## src/rtl/rx_frame_pkg.sv

```systemverilog
// Shared K-character constants, word-class and FSM-state encodings for the GTP RX unpacker.
package rx_frame_pkg;

    localparam logic [7:0] K_IDLE = 8'hBC;
    localparam logic [7:0] K_SOF  = 8'hFB;
    localparam logic [7:0] K_EOF  = 8'hFD;

    // CLS_LOST marks a word sampled while the link was not aligned.
    typedef enum logic [2:0] {
        CLS_IDLE = 3'd0,
        CLS_SOF  = 3'd1,
        CLS_EOF  = 3'd2,
        CLS_DATA = 3'd3,
        CLS_BAD  = 3'd4,
        CLS_LOST = 3'd5
    } word_class_t;

    typedef enum logic [1:0] {
        ST_IDLE = 2'd0,
        ST_LO   = 2'd1,
        ST_HI   = 2'd2,
        ST_DROP = 2'd3
    } rx_state_t;

    function automatic word_class_t classify(input logic aligned,
                                             input logic [31:0] data,
                                             input logic [3:0] charisk);
        word_class_t cls;
        cls = CLS_BAD;
        if (!aligned) begin
            cls = CLS_LOST;
        end else if (charisk == 4'b0000) begin
            cls = CLS_DATA;
        end else if (charisk == 4'b0001 && data[31:8] == 24'h0) begin
            if (data[7:0] == K_IDLE)
                cls = CLS_IDLE;
            else if (data[7:0] == K_SOF)
                cls = CLS_SOF;
            else if (data[7:0] == K_EOF)
                cls = CLS_EOF;
        end
        return cls;
    endfunction

endpackage

```

## src/rtl/rx_kchar_decode.sv

```systemverilog
// Registered word classifier: one cycle of latency between the GTP word and its class.
module rx_kchar_decode
    import rx_frame_pkg::*;
(
    input  logic        clk,
    input  logic        rst,
    input  logic        aligned_i,
    input  logic [31:0] data_i,
    input  logic [3:0]  charisk_i,
    output word_class_t cls_o,
    output logic [31:0] data_o
);

    word_class_t cls_q;
    logic [31:0] data_q;

    always_ff @(posedge clk or posedge rst) begin
        if (rst) begin
            cls_q  <= CLS_IDLE;
            data_q <= '0;
        end else begin
            cls_q  <= classify(aligned_i, data_i, charisk_i);
            data_q <= data_i;
        end
    end

    assign cls_o  = cls_q;
    assign data_o = data_q;

endmodule

```

## src/rtl/gtp_rx_unpack.sv

```systemverilog
// GTP RX frame delimiter and 32->64 packer driving the RX buffer RAM write port.
// Optional feature macro: RX_CHKSUM_EN (trailing XOR checksum word per frame).
module gtp_rx_unpack
    import rx_frame_pkg::*;
#(
    parameter int ADDR_W        = 16,
    parameter int MAX_FRAME_W64 = 512
) (
    input  logic              rx_clk,
    input  logic              ap_rst,
    input  logic              gtp_rx_aligned,
    input  logic [31:0]       gtp_rx_data,
    input  logic [3:0]        gtp_rx_charisk,
    output logic              rx_wrram_en,
    output logic [ADDR_W-1:0] rx_wrram_addr,
    output logic [63:0]       rx_wrram_data,
    output logic [ADDR_W-1:0] rx_commit_addr,
    output logic [15:0]       frame_ok_cnt,
    output logic [15:0]       frame_err_cnt
);

    localparam int CNT_W = $clog2(MAX_FRAME_W64 + 1);
    localparam logic [CNT_W-1:0] WCNT_MAX = CNT_W'(MAX_FRAME_W64);

    word_class_t cls;
    logic [31:0] din;

    rx_kchar_decode u_decode (
        .clk       (rx_clk),
        .rst       (ap_rst),
        .aligned_i (gtp_rx_aligned),
        .data_i    (gtp_rx_data),
        .charisk_i (gtp_rx_charisk),
        .cls_o     (cls),
        .data_o    (din)
    );

    rx_state_t         state_q, state_d;
    logic [31:0]       lo_q, lo_d;
    logic [CNT_W-1:0]  wcnt_q, wcnt_d;
    logic [ADDR_W-1:0] wr_ptr_q, wr_ptr_d;
    logic [ADDR_W-1:0] commit_ptr_q, commit_ptr_d;
    logic              en_q, en_d;
    logic [ADDR_W-1:0] addr_q, addr_d;
    logic [63:0]       data_q, data_d;
    logic [15:0]       ok_cnt_q, ok_cnt_d;
    logic [15:0]       err_cnt_q, err_cnt_d;
    logic              do_ok, do_err;
`ifdef RX_CHKSUM_EN
    logic [63:0]       xor_q, xor_d;
`endif

    always_comb begin
        state_d      = state_q;
        lo_d         = lo_q;
        wcnt_d       = wcnt_q;
        wr_ptr_d     = wr_ptr_q;
        commit_ptr_d = commit_ptr_q;
        en_d         = 1'b0;
        addr_d       = addr_q;
        data_d       = data_q;
        do_ok        = 1'b0;
        do_err       = 1'b0;
`ifdef RX_CHKSUM_EN
        xor_d        = xor_q;
`endif
        unique case (state_q)
            ST_IDLE, ST_DROP: begin
                if (cls == CLS_SOF) begin
                    state_d = ST_LO;
                    wcnt_d  = '0;
`ifdef RX_CHKSUM_EN
                    xor_d   = '0;
`endif
                end else if (state_q == ST_DROP && (cls == CLS_EOF || cls == CLS_LOST)) begin
                    state_d = ST_IDLE;
                end
            end
            default: begin
                unique case (cls)
                    CLS_SOF: begin
                        // Abort the open frame but keep this SOF as the start of the next one.
                        do_err   = 1'b1;
                        wr_ptr_d = commit_ptr_q;
                        state_d  = ST_LO;
                        wcnt_d   = '0;
`ifdef RX_CHKSUM_EN
                        xor_d    = '0;
`endif
                    end
                    CLS_DATA: begin
                        if (state_q == ST_LO) begin
                            lo_d    = din;
                            state_d = ST_HI;
                        end else if (wcnt_q == WCNT_MAX) begin
                            do_err   = 1'b1;
                            wr_ptr_d = commit_ptr_q;
                            state_d  = ST_DROP;
                        end else begin
                            en_d     = 1'b1;
                            addr_d   = wr_ptr_q;
                            data_d   = {din, lo_q};
                            wr_ptr_d = wr_ptr_q + ADDR_W'(1);
                            wcnt_d   = wcnt_q + CNT_W'(1);
                            state_d  = ST_LO;
`ifdef RX_CHKSUM_EN
                            xor_d    = xor_q ^ {din, lo_q};
`endif
                        end
                    end
                    CLS_EOF: begin
                        state_d = ST_IDLE;
`ifdef RX_CHKSUM_EN
                        // The checksum slot is dropped from the committed frame and reused.
                        if (state_q == ST_LO && xor_q == '0 && wcnt_q >= CNT_W'(2)) begin
                            do_ok        = 1'b1;
                            commit_ptr_d = wr_ptr_q - ADDR_W'(1);
                            wr_ptr_d     = wr_ptr_q - ADDR_W'(1);
                        end else begin
                            do_err   = 1'b1;
                            wr_ptr_d = commit_ptr_q;
                        end
`else
                        if (state_q == ST_LO && wcnt_q != '0) begin
                            do_ok        = 1'b1;
                            commit_ptr_d = wr_ptr_q;
                        end else begin
                            do_err   = 1'b1;
                            wr_ptr_d = commit_ptr_q;
                        end
`endif
                    end
                    CLS_LOST: begin
                        do_err   = 1'b1;
                        wr_ptr_d = commit_ptr_q;
                        state_d  = ST_IDLE;
                    end
                    default: begin
                        do_err   = 1'b1;
                        wr_ptr_d = commit_ptr_q;
                        state_d  = ST_DROP;
                    end
                endcase
            end
        endcase
        ok_cnt_d  = (do_ok  && ok_cnt_q  != 16'hFFFF) ? ok_cnt_q  + 16'd1 : ok_cnt_q;
        err_cnt_d = (do_err && err_cnt_q != 16'hFFFF) ? err_cnt_q + 16'd1 : err_cnt_q;
    end

    always_ff @(posedge rx_clk or posedge ap_rst) begin
        if (ap_rst) begin
            state_q      <= ST_IDLE;
            lo_q         <= '0;
            wcnt_q       <= '0;
            wr_ptr_q     <= '0;
            commit_ptr_q <= '0;
            en_q         <= 1'b0;
            addr_q       <= '0;
            data_q       <= '0;
            ok_cnt_q     <= '0;
            err_cnt_q    <= '0;
        end else begin
            state_q      <= state_d;
            lo_q         <= lo_d;
            wcnt_q       <= wcnt_d;
            wr_ptr_q     <= wr_ptr_d;
            commit_ptr_q <= commit_ptr_d;
            en_q         <= en_d;
            addr_q       <= addr_d;
            data_q       <= data_d;
            ok_cnt_q     <= ok_cnt_d;
            err_cnt_q    <= err_cnt_d;
        end
    end

`ifdef RX_CHKSUM_EN
    always_ff @(posedge rx_clk or posedge ap_rst) begin
        if (ap_rst)
            xor_q <= '0;
        else
            xor_q <= xor_d;
    end
`endif

    assign rx_wrram_en    = en_q;
    assign rx_wrram_addr  = addr_q;
    assign rx_wrram_data  = data_q;
    assign rx_commit_addr = commit_ptr_q;
    assign frame_ok_cnt   = ok_cnt_q;
    assign frame_err_cnt  = err_cnt_q;

endmodule

```

## config.mk

```make
export PLATFORM = asap7
export DESIGN_NAME = gtp_rx_unpack
export DESIGN_NICKNAME = d
export VERILOG_FILES = /design/src/rtl/rx_frame_pkg.sv /design/src/rtl/rx_kchar_decode.sv /design/src/rtl/gtp_rx_unpack.sv
export SDC_FILE = /design/constraint.sdc
export NUM_CORES = 1
export LEC_CHECK = 0
export BUFFER_PORTS_ARGS = -buffer_cell BUFx4_ASAP7_75t_R
export CAP_MARGIN = 20
export CELL_PAD_IN_SITES_DETAIL_PLACEMENT = 1
export CELL_PAD_IN_SITES_GLOBAL_PLACEMENT = 2
export CORE_ASPECT_RATIO = 1.25
export CORE_UTILIZATION = 30
export CORNER = BC
export CTS_BUF_LIST = BUFx8_ASAP7_75t_R
export DETAILED_ROUTE_END_ITERATION = 10
export MAX_ROUTING_LAYER = M5
export PLACE_DENSITY_LB_ADDON = 0.1
export SETUP_SLACK_MARGIN = 5.0
export SYNTH_ARGS = -nofsm -noshare
export SYNTH_HDL_FRONTEND = slang
export SYNTH_SLANG_ARGS = --single-unit
```

## constraint.sdc

```tcl
# times in ps, capacitances in fF
create_clock -name rx_clk -period 425 [get_ports rx_clk]
set_input_delay 21.25 -clock rx_clk [delete_from_list [all_inputs] [get_ports rx_clk]]
set_output_delay 21.25 -clock rx_clk [all_outputs]
set_load 2 [all_outputs]
```

# Word-level counts from Yosys, hierarchy flattened
# Cells that the tools add are included.
# classes
add_sub_neg	4
n_eq_ne	18
muxes	33
n_bitwise	3
n_reduce_logical	18
# op_table
operator	n
$add 16x1->16 const B	3
$mux 16	3
$mux 10	4
$ne 16x16->1 const B	2
$pmux 16 s2	1
$eq 8x8->1 const B	3
$logic_not 24->1	1
$pmux 10 s2	1
$mux 3	6
$mux 1	11
$add 10x1->10 const B	1
$eq 10x10->1 const B	1
$mux 2	5
$reduce_bool 10->1	1
$ne 3x3->1 const B	3
$reduce_and 4->1	2
$eq 3x2->1 const B	2
$pmux 2 s3	1
$logic_and 1x1->1	5
$eq 4x1->1 const B	1
$logic_not 4->1	1
$ne 2x2->1 const B	2
$reduce_and 2->1	2
$reduce_or 2->1	2
other kinds (10)	12
# word_totals
register_bits	224
inputBits	39
word_cells	88

# Depth between registers and ports, before layout
# Gate-level depths: netlist (run 1).
# depth
ltp_word	7
depth_mapped	10

# By module
# From an unflattened synthesis (run 1), not the netlist that was laid out.
# hier_totals
cells_unflattened	1002
area_unflattened_um2	153.003
# by_module_without_submodules
mod	n_inst	cells_per_inst	area_per_inst_um2	seq_area_each_um2
gtp_rx_unpack	1	901	135.390	71.646
rx_kchar_decode	1	101	17.613	13.268

# Worst setup path after synthesis (run 1)
# Ideal clock, no wire load.
# synth_path
path_type	reg-to-reg
start	register wcnt_q[3]
end	register addr_q[15], in the netlist rx_wrram_addr[15]
setup_time_ps	14.7
arrival_time_ps	243.1
required_time_ps	410.3
setup_slack_ps	167.3
stages_incl_launch_ff	10
n_path_buf	2
synth_period_minus_slack_ps	257.7
path_cell_list	DFFASRHQNx1 -> AND4x2 -> INVx1 -> OR4x2 -> NAND2x2 -> INVx4 -> BUFx4f -> BUFx4f -> NAND2x1 -> OA21x2
# synth_via
elab_chain_len	3
# synth_rtl
item	line_no	rtl
start, declared	gtp_rx_unpack.sv:40	logic [CNT_W-1:0] wcnt_q, wcnt_d;
start signal, assigned	gtp_rx_unpack.sv:165	wcnt_q <= wcnt_d;
$eq 10x10->1	gtp_rx_unpack.sv:95	end else if (wcnt_q == WCNT_MAX) begin
$not 1->1 (no source line)	--	
$reduce_and 4->1 (no source line)	--	
end signal, assigned	gtp_rx_unpack.sv:169	addr_q <= addr_d;
end, declared	gtp_rx_unpack.sv:44	logic [ADDR_W-1:0] addr_q, addr_d;
# Every way passes these cells.
# A chain may end at the register's enable or synchronous reset.

# Worst setup path in the final report (run 1)
# layout_path
start	register u_decode.cls_q[0], in the netlist u_decode.cls_o[0]
end	register data_q[16], in the netlist rx_wrram_data[16]
# layout_via
elab_chain_len	2
# layout_rtl
item	line_no	rtl
start, declared	rx_kchar_decode.sv:14	word_class_t cls_q;
start signal, assigned	rx_kchar_decode.sv:22	cls_q <= classify(aligned_i, data_i, charisk_i);
$eq 3x2->1	gtp_rx_unpack.sv:80	unique case (cls)
$reduce_and 4->1 (no source line)	--	
end signal, assigned	gtp_rx_unpack.sv:170	data_q <= data_d;
end, declared	gtp_rx_unpack.sv:45	logic [63:0] data_q, data_d;
# Every way passes these cells.

==> impl_metrics.env, run 1 <==
export IMPL_post_cts_hold_buffer_count=135
export IMPL_postRouteAntennaNets=0
export IMPL_postCtsSetupBuffers=0
export IMPL_max_cap_violations=0
export IMPL_cts_reportedPaths_clkPinSlew_ps=13
export IMPL_hp_start="gtp_rx_charisk[2]"
export IMPL_flops_latches_synth=224
export IMPL_clk_path_buf_depth=3
export IMPL_cts_tree="done"
export IMPL_grt_start_max_net_pins=95
export IMPL_max_stage_delay_ps=71
export IMPL_crit_required_ps=473
export IMPL_hpwl_after_dpl_mm=2.61
export IMPL_min_period_over_period=0.773
export IMPL_synth_async_sr_flop_share=1.00
export IMPL_yosysWarningCount=1
export IMPL_reg2regPathDepth=7
export IMPL_timing_critical_path_arrival_ps=376
export IMPL_clock_tree_root_cell="BUFx8"
export IMPL_clk_insertion_delay_late_ps=64
export IMPL_grtUsagem4=0.0191
export IMPL_timing_final_setup_violations=0
export IMPL_io_pins=168
export IMPL_syn_area_per_cell_um2=0.154
export IMPL_num_vias=10772
export IMPL_final_layout_size_suffix_gt1_frac=0.378
export IMPL_maxSlewHeadroom=0.593
export IMPL_synth_compound_area_share=0.174
export IMPL_cp_slowest_cell="DFFASRHQNx1"
export IMPL_num_fill_cells=3099
export IMPL_final_max_slew_violation_count=0
export IMPL_io_buffer_count=167
export IMPL_final_routed_wirelength_mm=3.81
export IMPL_endpoint="rx_wrram_data[16]"
export IMPL_htreeDepth=1
export IMPL_nets=1558
export IMPL_synth_seq_area_share=0.547
export IMPL_synthFlopType="DFFASRHQNx1"
export IMPL_worst_hold_path_type="primary input to flop"
export IMPL_setup_tns_ps=0
export IMPL_gp_routability_congestion=0.575
export IMPL_critPathCaptureType="flop"
export IMPL_fin_total_pwr_mw=1.51
export IMPL_die_w_um=22.4
export IMPL_global_route_usage_m2=0.166
export IMPL_crit_reg2reg_launch="u_decode.cls_o[0]"
export IMPL_num_rows=93
export IMPL_r2r_slack_ps=97
export IMPL_tritoncts_num_sinks=224
export IMPL_worst_clock_skew_ps=4.98
export IMPL_cts_inserted_buffers=27
export IMPL_ant_cells=0
export IMPL_multi_input_gate_area_um2=59.0
export IMPL_gr_usage_m3=0.158
export IMPL_critical_path_startpoint_type="flop"
export IMPL_detail_route_drc_violations=0
export IMPL_synthesis_area_um2=155
export IMPL_timing_worst_setup_path_type="flop to flop"
export IMPL_cell_breakdown_of_the_critical_path="INVx1 > AND4x2 > AND2x2 > NAND2x2 > INVx4 > BUFx3 > OA21x2"
export IMPL_maxClockFrequency_mhz=3050
export IMPL_dr_first_iter_drc_count=183
export IMPL_initial_core_util=0.305
export IMPL_yosys_area_share_adder=0
export IMPL_startpoint="u_decode.cls_o[0]"
export IMPL_cell_count_after_synthesis=1007
export IMPL_sequential_cell_area_um2=84.9
export IMPL_dieArea_um2=613
export IMPL_first_global_vias=10361
export IMPL_grt_first_pass_wirelength_mm=5.88
export IMPL_overflow=0
export IMPL_synth_xor_xnor_area_share=0.0281
export IMPL_grt_busiest_layer="M2"
export IMPL_tightest_slew_ps=130
export IMPL_die_height_um=27.4
export IMPL_synth_lib_cells_used_distinct=42
export IMPL_grtUsageTotal=0.0967
export IMPL_area_growth_syn_to_layout_pct=29.7
export IMPL_r2r_end="rx_wrram_data[16]"
export IMPL_ratio_of_routed_vias_to_standard_cells=6.25
export IMPL_drt_pass1_iter_count=3
export IMPL_synthSimpleGateAreaFrac=0.178
export IMPL_period_needed_ps=328
export IMPL_crit_fanout=33
export IMPL_drt_wirelength_per_cell_um=2.21
export IMPL_floorplan_core_area_um2=510
export IMPL_run_status="finished, final reports clean"
export IMPL_vdd_ir_drop_max_mv=2.10
export IMPL_rsz0062_at_grt="false"
export IMPL_power_per_cell_area_nw_per_um2=7510
export IMPL_postCtsResizedCells=0
export IMPL_power_leakage_nw=107
export IMPL_synth_comb_area_leader="simple AND/OR/NAND/NOR gates"
export IMPL_hold_viol=0
## layout make-up
class	count	area share
sequential	224	0.422
inverter	151	0.0334
timing repair buffer	316	0.142
tie	224	0.0486
clock buffer	36	0.0313
clock inverter	12	0.00297
multi-input combinational	575	0.293
tap	186	0.0269
## how the worst min path moves through the flow
| stage | to | slack [ps] | cells past startpoint |
|---|---|---|---|
| floorplan | u_decode.data_o[0] | 11 | 0 |
| global placement | u_decode.data_o[25] | 28 | 1 |
| detailed placement | u_decode.data_o[25] | 28 | 1 |
| CTS | u_decode.cls_o[1] | 2 | 4 |
| global route | u_decode.cls_o[1] | 2 | 4 |
| finish | u_decode.cls_o[0] | 6 | 4 |
## Yosys cell counts, types with 5 or more instances
cell         number  area (µm²)
DFFASRHQNx1     224        84.9
INVx1           148        6.47
OA21x2          122        12.5
NAND2x1         119        10.4
AND2x2           52        4.55
AOI21x1          43        5.02
OR3x1            39        3.41
BUFx2            38        2.77
AO21x1           29        2.54
XNOR2x2          23        3.69
OAI21x1          22        2.57
OR4x1            21        2.14
NOR2x1           20        1.75
BUFx3            14        1.22
AND4x1           11        1.12
AND3x1           10       0.875
OR2x2             7       0.612
OR5x1             7       0.816
AO221x1           6       0.875
AOI22x1           6       0.875
OA211x2           5       0.583
OAI22x1           5       0.729
## layout by cell type, fill, tap and decap left out, types with 39 or more instances in the layout
master       synthesis  final
OA21x2             122    122
BUFx4                0    167
DFFASRHQNx1        224    224
NAND2x1            119    119
INVx1              148    154
AND2x2              52     52
AOI21x1             43     43
BUFx2               38    136
OR3x1               39     39
TIEHIx1              1    224
## registers in the layout, indices dropped and copies added (netlist names), 3 cells and up
register         flops
rx_commit_addr      16
frame_err_cnt       16
u_decode.data_o     32
wcnt_q              10
rx_wrram_addr       16
u_decode.cls_o       3
frame_ok_cnt        16
lo_q                32
wr_ptr_q            16
rx_wrram_data       64
## routing by layer
layer,share of wire,wire (µm)
M2,0.40,1520
M3,0.51,1930
M4,0.060,229
M5,0.032,121
M6,0,0
M7,0,0
## cell families (layout without fill, tap and decap cells)
family          after synthesis  count (layout)
flops                       224             224
buf+inv                     207             515
xor+xnor                     27              27
other cells                   1             224
compound gates              248             248
simple gates                300             300
## metrics by stage
| step | hold WS, ps | std cells | instance area [µm²] | util | worst slack, ps |
|---|---|---|---|---|---|
| floorplan | 11.3 | 1230 | 165 | - | 167 |
| global placement | 28.1 | 1539 | 184 | 0.361 | 112 |
| detailed placement | 28.2 | 1539 | 184 | 0.361 | 107 |
| CTS | 1.73 | 1722 | 201 | 0.394 | 103 |
| global route | 2.00 | 1724 | 201 | 0.395 | 88.1 |
| finish | 6.26 | 1724 | 201 | 0.395 | 96.7 |
## worst max-delay path: cells and delay by family (launching register included)
kind	cells	cell delay, ps
and+or+nand+nor	3	84
buffers and inverters	3	109
DFF	1	71
AOI/OAI and AO/OA	1	23
## report_power, final
part	switching, mW	internal, mW	total [mW]
Clock	0.293	0.387	0.680
Sequential	0.0487	0.533	0.582
Combinational	0.128	0.123	0.251
Total	0.469	1.04	1.51
(Power assumes the default switching activity.)
==> inputs of run 2 (changes only) <==
Clock period 425 ps to 280 ps, I/O delays scaled along.
==> run 2 against run 1 <==
  * Wire length is 1.8% higher
  * Clock-buffer cell count is 4 lower
  * Setup slack got worse by 81 ps
  * Non-clock buffer count up 44
  * Flip-flop and latch count is the same
  * First-iteration DRC count shrank 11%
  * Clock power grew 41%
  * Cell count increased by 2.3%
  * Sequential power is 46% higher
  * Clock skew shrank 0.18 ps
  * Critical path type unchanged
==> impl_metrics.env, run 2 (synthesis gave the netlist of run 1 again) <==
export IMPL_gp_routability_congestion=0.578
export IMPL_maxSlewHeadroom=0.491
export IMPL_drt_pass1_iter_count=3
export IMPL_hpwl_after_dpl_mm=2.69
export IMPL_num_rows=93
export IMPL_clk_insertion_delay_late_ps=64
export IMPL_largest_reg_flops=64
export IMPL_htreeDepth=1
export IMPL_die_height_um=27.4
export IMPL_grt_first_pass_wirelength_mm=6.00
export IMPL_timing_critical_path_mode_cell="OR4x1"
export IMPL_clk_path_buf_depth=3
export IMPL_power_per_cell_area_nw_per_um2=11000
export IMPL_num_vias=10950
export IMPL_timing_final_setup_violations=0
export IMPL_io_pins=168
export IMPL_cts_tree="done"
export IMPL_final_layout_size_suffix_gt1_frac=0.394
export IMPL_drt_wirelength_per_cell_um=2.20
export IMPL_rsz0062_at_grt="false"
export IMPL_final_routed_wirelength_mm=3.87
export IMPL_area_growth_syn_to_layout_pct=31.5
export IMPL_nets=1602
export IMPL_period_needed_ps=264
export IMPL_setup_tns_ps=0
export IMPL_cp_slowest_cell="DFFASRHQNx1"
export IMPL_grtUsageTotal=0.0987
export IMPL_critical_path_startpoint_type="flop"
export IMPL_postRouteAntennaNets=0
export IMPL_run_status="finished, final reports clean"
export IMPL_initial_core_util=0.305
export IMPL_fin_total_pwr_mw=2.25
export IMPL_worst_hold_path_type="primary input to flop"
export IMPL_die_w_um=22.4
export IMPL_final_max_slew_violation_count=0
export IMPL_crit_fanout=16
export IMPL_max_cap_violations=0
export IMPL_power_leakage_nw=110
export IMPL_layout_common_cells="224 x DFFASRHQNx1, 224 x TIEHIx1, 167 x BUFx4"
export IMPL_overflow=0
export IMPL_ratio_of_routed_vias_to_standard_cells=6.21
export IMPL_io_buffer_count=167
export IMPL_dr_first_iter_drc_count=162
export IMPL_min_period_over_period=0.944
export IMPL_timing_worst_setup_path_type="flop to flop"
export IMPL_vdd_ir_drop_max_mv=3.18
export IMPL_ant_cells=0
export IMPL_critPathCaptureType="flop"
export IMPL_tightest_slew_ps=163
export IMPL_max_stage_delay_ps=50
export IMPL_tritoncts_num_sinks=224
export IMPL_cts_reportedPaths_clkPinSlew_ps=12
export IMPL_floorplan_core_area_um2=510
export IMPL_dieArea_um2=613
export IMPL_clock_tree_root_cell="BUFx8"
export IMPL_first_global_vias=10735
export IMPL_grt_start_max_net_pins=61
export IMPL_cts_inserted_buffers=27
export IMPL_crit_required_ps=330
export IMPL_cell_breakdown_of_the_critical_path="OR4x1 > OR5x1 > OR4x1 > OA211x2 > AND3x1 > XNOR2x2"
export IMPL_detail_route_drc_violations=0
export IMPL_worst_clock_skew_ps=4.80
export IMPL_timing_critical_path_arrival_ps=315
export IMPL_maxClockFrequency_mhz=3780
export IMPL_hold_viol=0
run 2: cell types whose count changed in the layout (fill, tap and decap cells not counted):
cell / previous run / this run
BUFx3: 7 / 37
BUFx2: 136 / 149
BUFx8: 36 / 32
BUFx6f: 5 / 7
INVx2: 7 / 5
BUFx16f: 1 / 0
INVx3: 0 / 1
run 2: repair_timing:
action | in CTS | in global routing
setup buffers | 0 | 2
gates resized for setup | 0 | 1
endpoints found under the setup margin | 0 | 12
hold buffers | 148 | 1
hold endpoints to repair | 89 | 2
run 2: metal layers:
layer	track usage	routed length, µm	vias to the layer above
M7	-	0	-
M6	-	0	0
M5	0.0168	118	0
M4	0.0184	215	117
M3	0.163	1980	389
M2	0.170	1560	6288
M1	-	-	4156
run 2: layout make-up:
type | count | area, µm²
fill | 3096 | 306
sequential | 224 | 84.9
multi-input combinational | 575 | 59.0
timing repair buffer | 360 | 32.2
tie | 224 | 9.80
inverter | 151 | 6.74
clock buffer | 32 | 5.60
tap | 186 | 5.42
clock inverter | 11 | 0.539
run 2: report_power, final:
part / switching (mW) / internal [mW] / leakage (nW)
clock: 0.433 / 0.523 / 5.12
sequential: 0.0394 / 0.809 / 23.3
combinational: 0.235 / 0.208 / 81.9
total: 0.707 / 1.54 / 110
run 2: worst max-delay path, delay by kind of cell (launching register included):
| family | cells | cell delay (ps) |
|---|---|---|
| AO/OA/AOI/OAI | 1 | 46 |
| XOR/XNOR | 1 | 22 |
| flip-flops | 1 | 50 |
| AND/OR/NAND/NOR | 4 | 129 |
run 2: stage by stage:
step	hold WS (ps)	std cells	utilization	setup WS [ps]	cell area, µm²
global route	0.809	1763	0.401	5.89	204
detailed placement	21.0	1569	0.367	17.5	187
global placement	20.9	1569	0.367	20.9	187
finish	4.08	1763	0.401	15.8	204
floorplan	4.03	1230	-	22.3	165
CTS	0.0256	1760	0.400	13.0	204
run 2: worst paths after layout:
check	from	to	slack [ps]	depth (start not counted)
worst min-delay path	gtp_rx_data[24]	u_decode.data_o[24]	4	5
max in group asynchronous	ap_rst	rx_wrram_data[24]	185	6
worst max-delay path	frame_err_cnt[3]	frame_err_cnt[6]	16	6
worst min register to register	u_decode.data_o[30]	lo_q[30]	37	1
worst max register to register	frame_err_cnt[3]	frame_err_cnt[6]	16	6
min in group asynchronous	ap_rst	wcnt_q[8]	5	5
==> inputs of run 3 (changes only) <==
Settings changed: REMOVE_ABC_BUFFERS from default to 1.
==> run 3 against run 2 <==
  * Register-to-register slack about the same
  * Cell count up 0.74%
  * Global-route usage about the same
  * Critical path depth is the same
  * Combinational power barely moved
  * Total power shrank 0.56%
  * Die area unchanged
  * Setup slack lost 0.76 ps
  * Critical endpoint unchanged
  * Largest power group unchanged
  * Highest routed layer unchanged
==> impl_metrics.env, run 3 (synthesis gave the netlist of run 1 again) <==
export IMPL_run_status="finished, final reports clean"
export IMPL_detailroute_wirelength_m3_mm=1.98
export IMPL_io_buffer_count=167
export IMPL_vdd_ir_drop_max_mv=2.86
export IMPL_rsz0062_at_grt="false"
export IMPL_die_height_um=27.4
export IMPL_ant_cells=0
export IMPL_routedLengthm2_mm=1.56
export IMPL_cell_breakdown_of_the_critical_path="OR4x1 > OR5x1 > OR4x1 > OA211x2 > AND3x1 > XNOR2x2"
export IMPL_first_global_vias=10739
export IMPL_min_period_over_period=0.946
export IMPL_cts_inserted_buffers=27
export IMPL_clk_insertion_delay_late_ps=64
export IMPL_drt_wirelength_per_cell_um=2.17
export IMPL_initial_core_util=0.305
export IMPL_tritoncts_num_sinks=224
export IMPL_grtUsageTotal=0.0986
export IMPL_hold_viol=0
export IMPL_hold_slack_ps=4.69
export IMPL_hpwl_after_dpl_mm=2.65
export IMPL_maxClockFrequency_mhz=3770
export IMPL_reg2regPathDepth=6
export IMPL_dieArea_um2=613
export IMPL_largest_reg_flops=64
export IMPL_max_cap_violations=0
export IMPL_htreeDepth=1
export IMPL_timing_critical_path_arrival_ps=315
export IMPL_num_vias=10994
export IMPL_nets=1614
export IMPL_max_stage_delay_ps=50
export IMPL_grt_first_pass_wirelength_mm=5.99
export IMPL_postRouteAntennaNets=0
export IMPL_worst_hold_path_type="primary input to flop"
export IMPL_io_pins=168
export IMPL_cp_slowest_cell="DFFASRHQNx1"
export IMPL_detail_route_drc_violations=0
export IMPL_crit_required_ps=330
export IMPL_layout_common_cells="224 x DFFASRHQNx1, 224 x TIEHIx1, 167 x BUFx4"
export IMPL_setup_tns_ps=0
export IMPL_timing_critical_path_mode_cell="OR4x1"
export IMPL_cts_tree="done"
export IMPL_power_per_cell_area_nw_per_um2=10900
export IMPL_tightest_slew_ps=89.6
export IMPL_overflow=0
export IMPL_final_layout_size_suffix_gt1_frac=0.397
export IMPL_period_needed_ps=265
export IMPL_crit_fanout=16
export IMPL_drt_pass1_iter_count=3
export IMPL_grt_start_max_net_pins=37
export IMPL_critical_path_startpoint_type="flop"
export IMPL_die_w_um=22.4
export IMPL_detailroute_wirelength_m4_um=191
export IMPL_ratio_of_routed_vias_to_standard_cells=6.19
export IMPL_cts_reportedPaths_clkPinSlew_ps=12
export IMPL_critPathCaptureType="flop"
export IMPL_timing_final_setup_violations=0
export IMPL_final_max_slew_violation_count=0
export IMPL_power_leakage_nw=111
export IMPL_gp_routability_congestion=0.586
export IMPL_holdPathStages=5
export IMPL_timing_worst_setup_path_type="flop to flop"
export IMPL_worst_clock_skew_ps=4.45
export IMPL_clock_tree_root_cell="BUFx8"
export IMPL_final_routed_wirelength_mm=3.86
export IMPL_maxSlewHeadroom=0.720
export IMPL_clk_path_buf_depth=3
export IMPL_dr_first_iter_drc_count=187
export IMPL_postCtsResizedCells=0
export IMPL_floorplan_core_area_um2=510
export IMPL_area_growth_syn_to_layout_pct=32.3
export IMPL_num_rows=93
## run 3: changes by cell type in the layout (fill, tap and decap cells not counted)
cell / delta
INVx3: +1
BUFx6f: +3
BUFx2: +11
BUFx3: -3
INVx1: +3
INVx2: -1
INVx4: -1
BUFx24: +1
BUFx8: -1
## run 3: per-layer routing
layer | track usage | up-vias | part of all wire
M6 | - | 0 | 0
M5 | 0.0188 | 0 | 0.034
M1 | - | 4183 | -
M4 | 0.0172 | 124 | 0.049
M7 | - | - | 0
M3 | 0.164 | 344 | 0.51
M2 | 0.168 | 6343 | 0.40
## run 3: worst max-delay path: cells and delay by family, from the launching register on
family | cells | cell delay [ps]
and+or+nand+nor | 4 | 128
AOI/OAI and AO/OA | 1 | 46
xor gates and xnor gates | 1 | 22
DFF | 1 | 50
## run 3: final cells by class
cell class                      count  area, µm²
Tie cell                          224       9.80
Multi-Input combinational cell    575       59.0
Tap cell                          186       5.42
Clock inverter                     13      0.627
Timing Repair Buffer              372       33.6
Sequential cell                   224       84.9
Fill cell                        3175        304
Inverter                          151       6.71
Clock buffer                       31       5.42
## run 3: path summary, 6_finish.rpt
kind                                             to           startpoint  slack, ps
worst max register to register     frame_err_cnt[6]     frame_err_cnt[3]         15
worst min register to register             lo_q[15]  u_decode.data_o[15]         39
min in group asynchronous                 wcnt_q[8]               ap_rst         15
max in group asynchronous         rx_wrram_data[38]               ap_rst        195
worst max-delay path               frame_err_cnt[6]     frame_err_cnt[3]         15
worst min-delay path            u_decode.data_o[12]      gtp_rx_data[12]          5
## run 3: power breakdown
part,leakage (nW),switching (mW),internal (mW)
clock,5.00,0.433,0.509
combinational,83.2,0.232,0.211
sequential,23.3,0.0412,0.809
## run 3: per-stage QoR
stage          cell area [µm²]   util  cells  power [mW]  worst slack (ps)
6_report                   206  0.403   1776        2.23              15.0
5_1_grt                    206  0.403   1776        2.33              8.01
4_1_cts                    205  0.403   1775        2.27              13.3
3_5_place_dp               188  0.368   1571        1.26              17.8
3_3_place_gp               188  0.368   1571        1.26              21.8
2_1_floorplan              160      -   1174        1.13              -159
## run 3: repair_timing
action	in CTS	in global routing
endpoints found under the hold margin	64	0
setup buffers	0	1
endpoints found under the setup margin	0	1
hold buffers	160	0
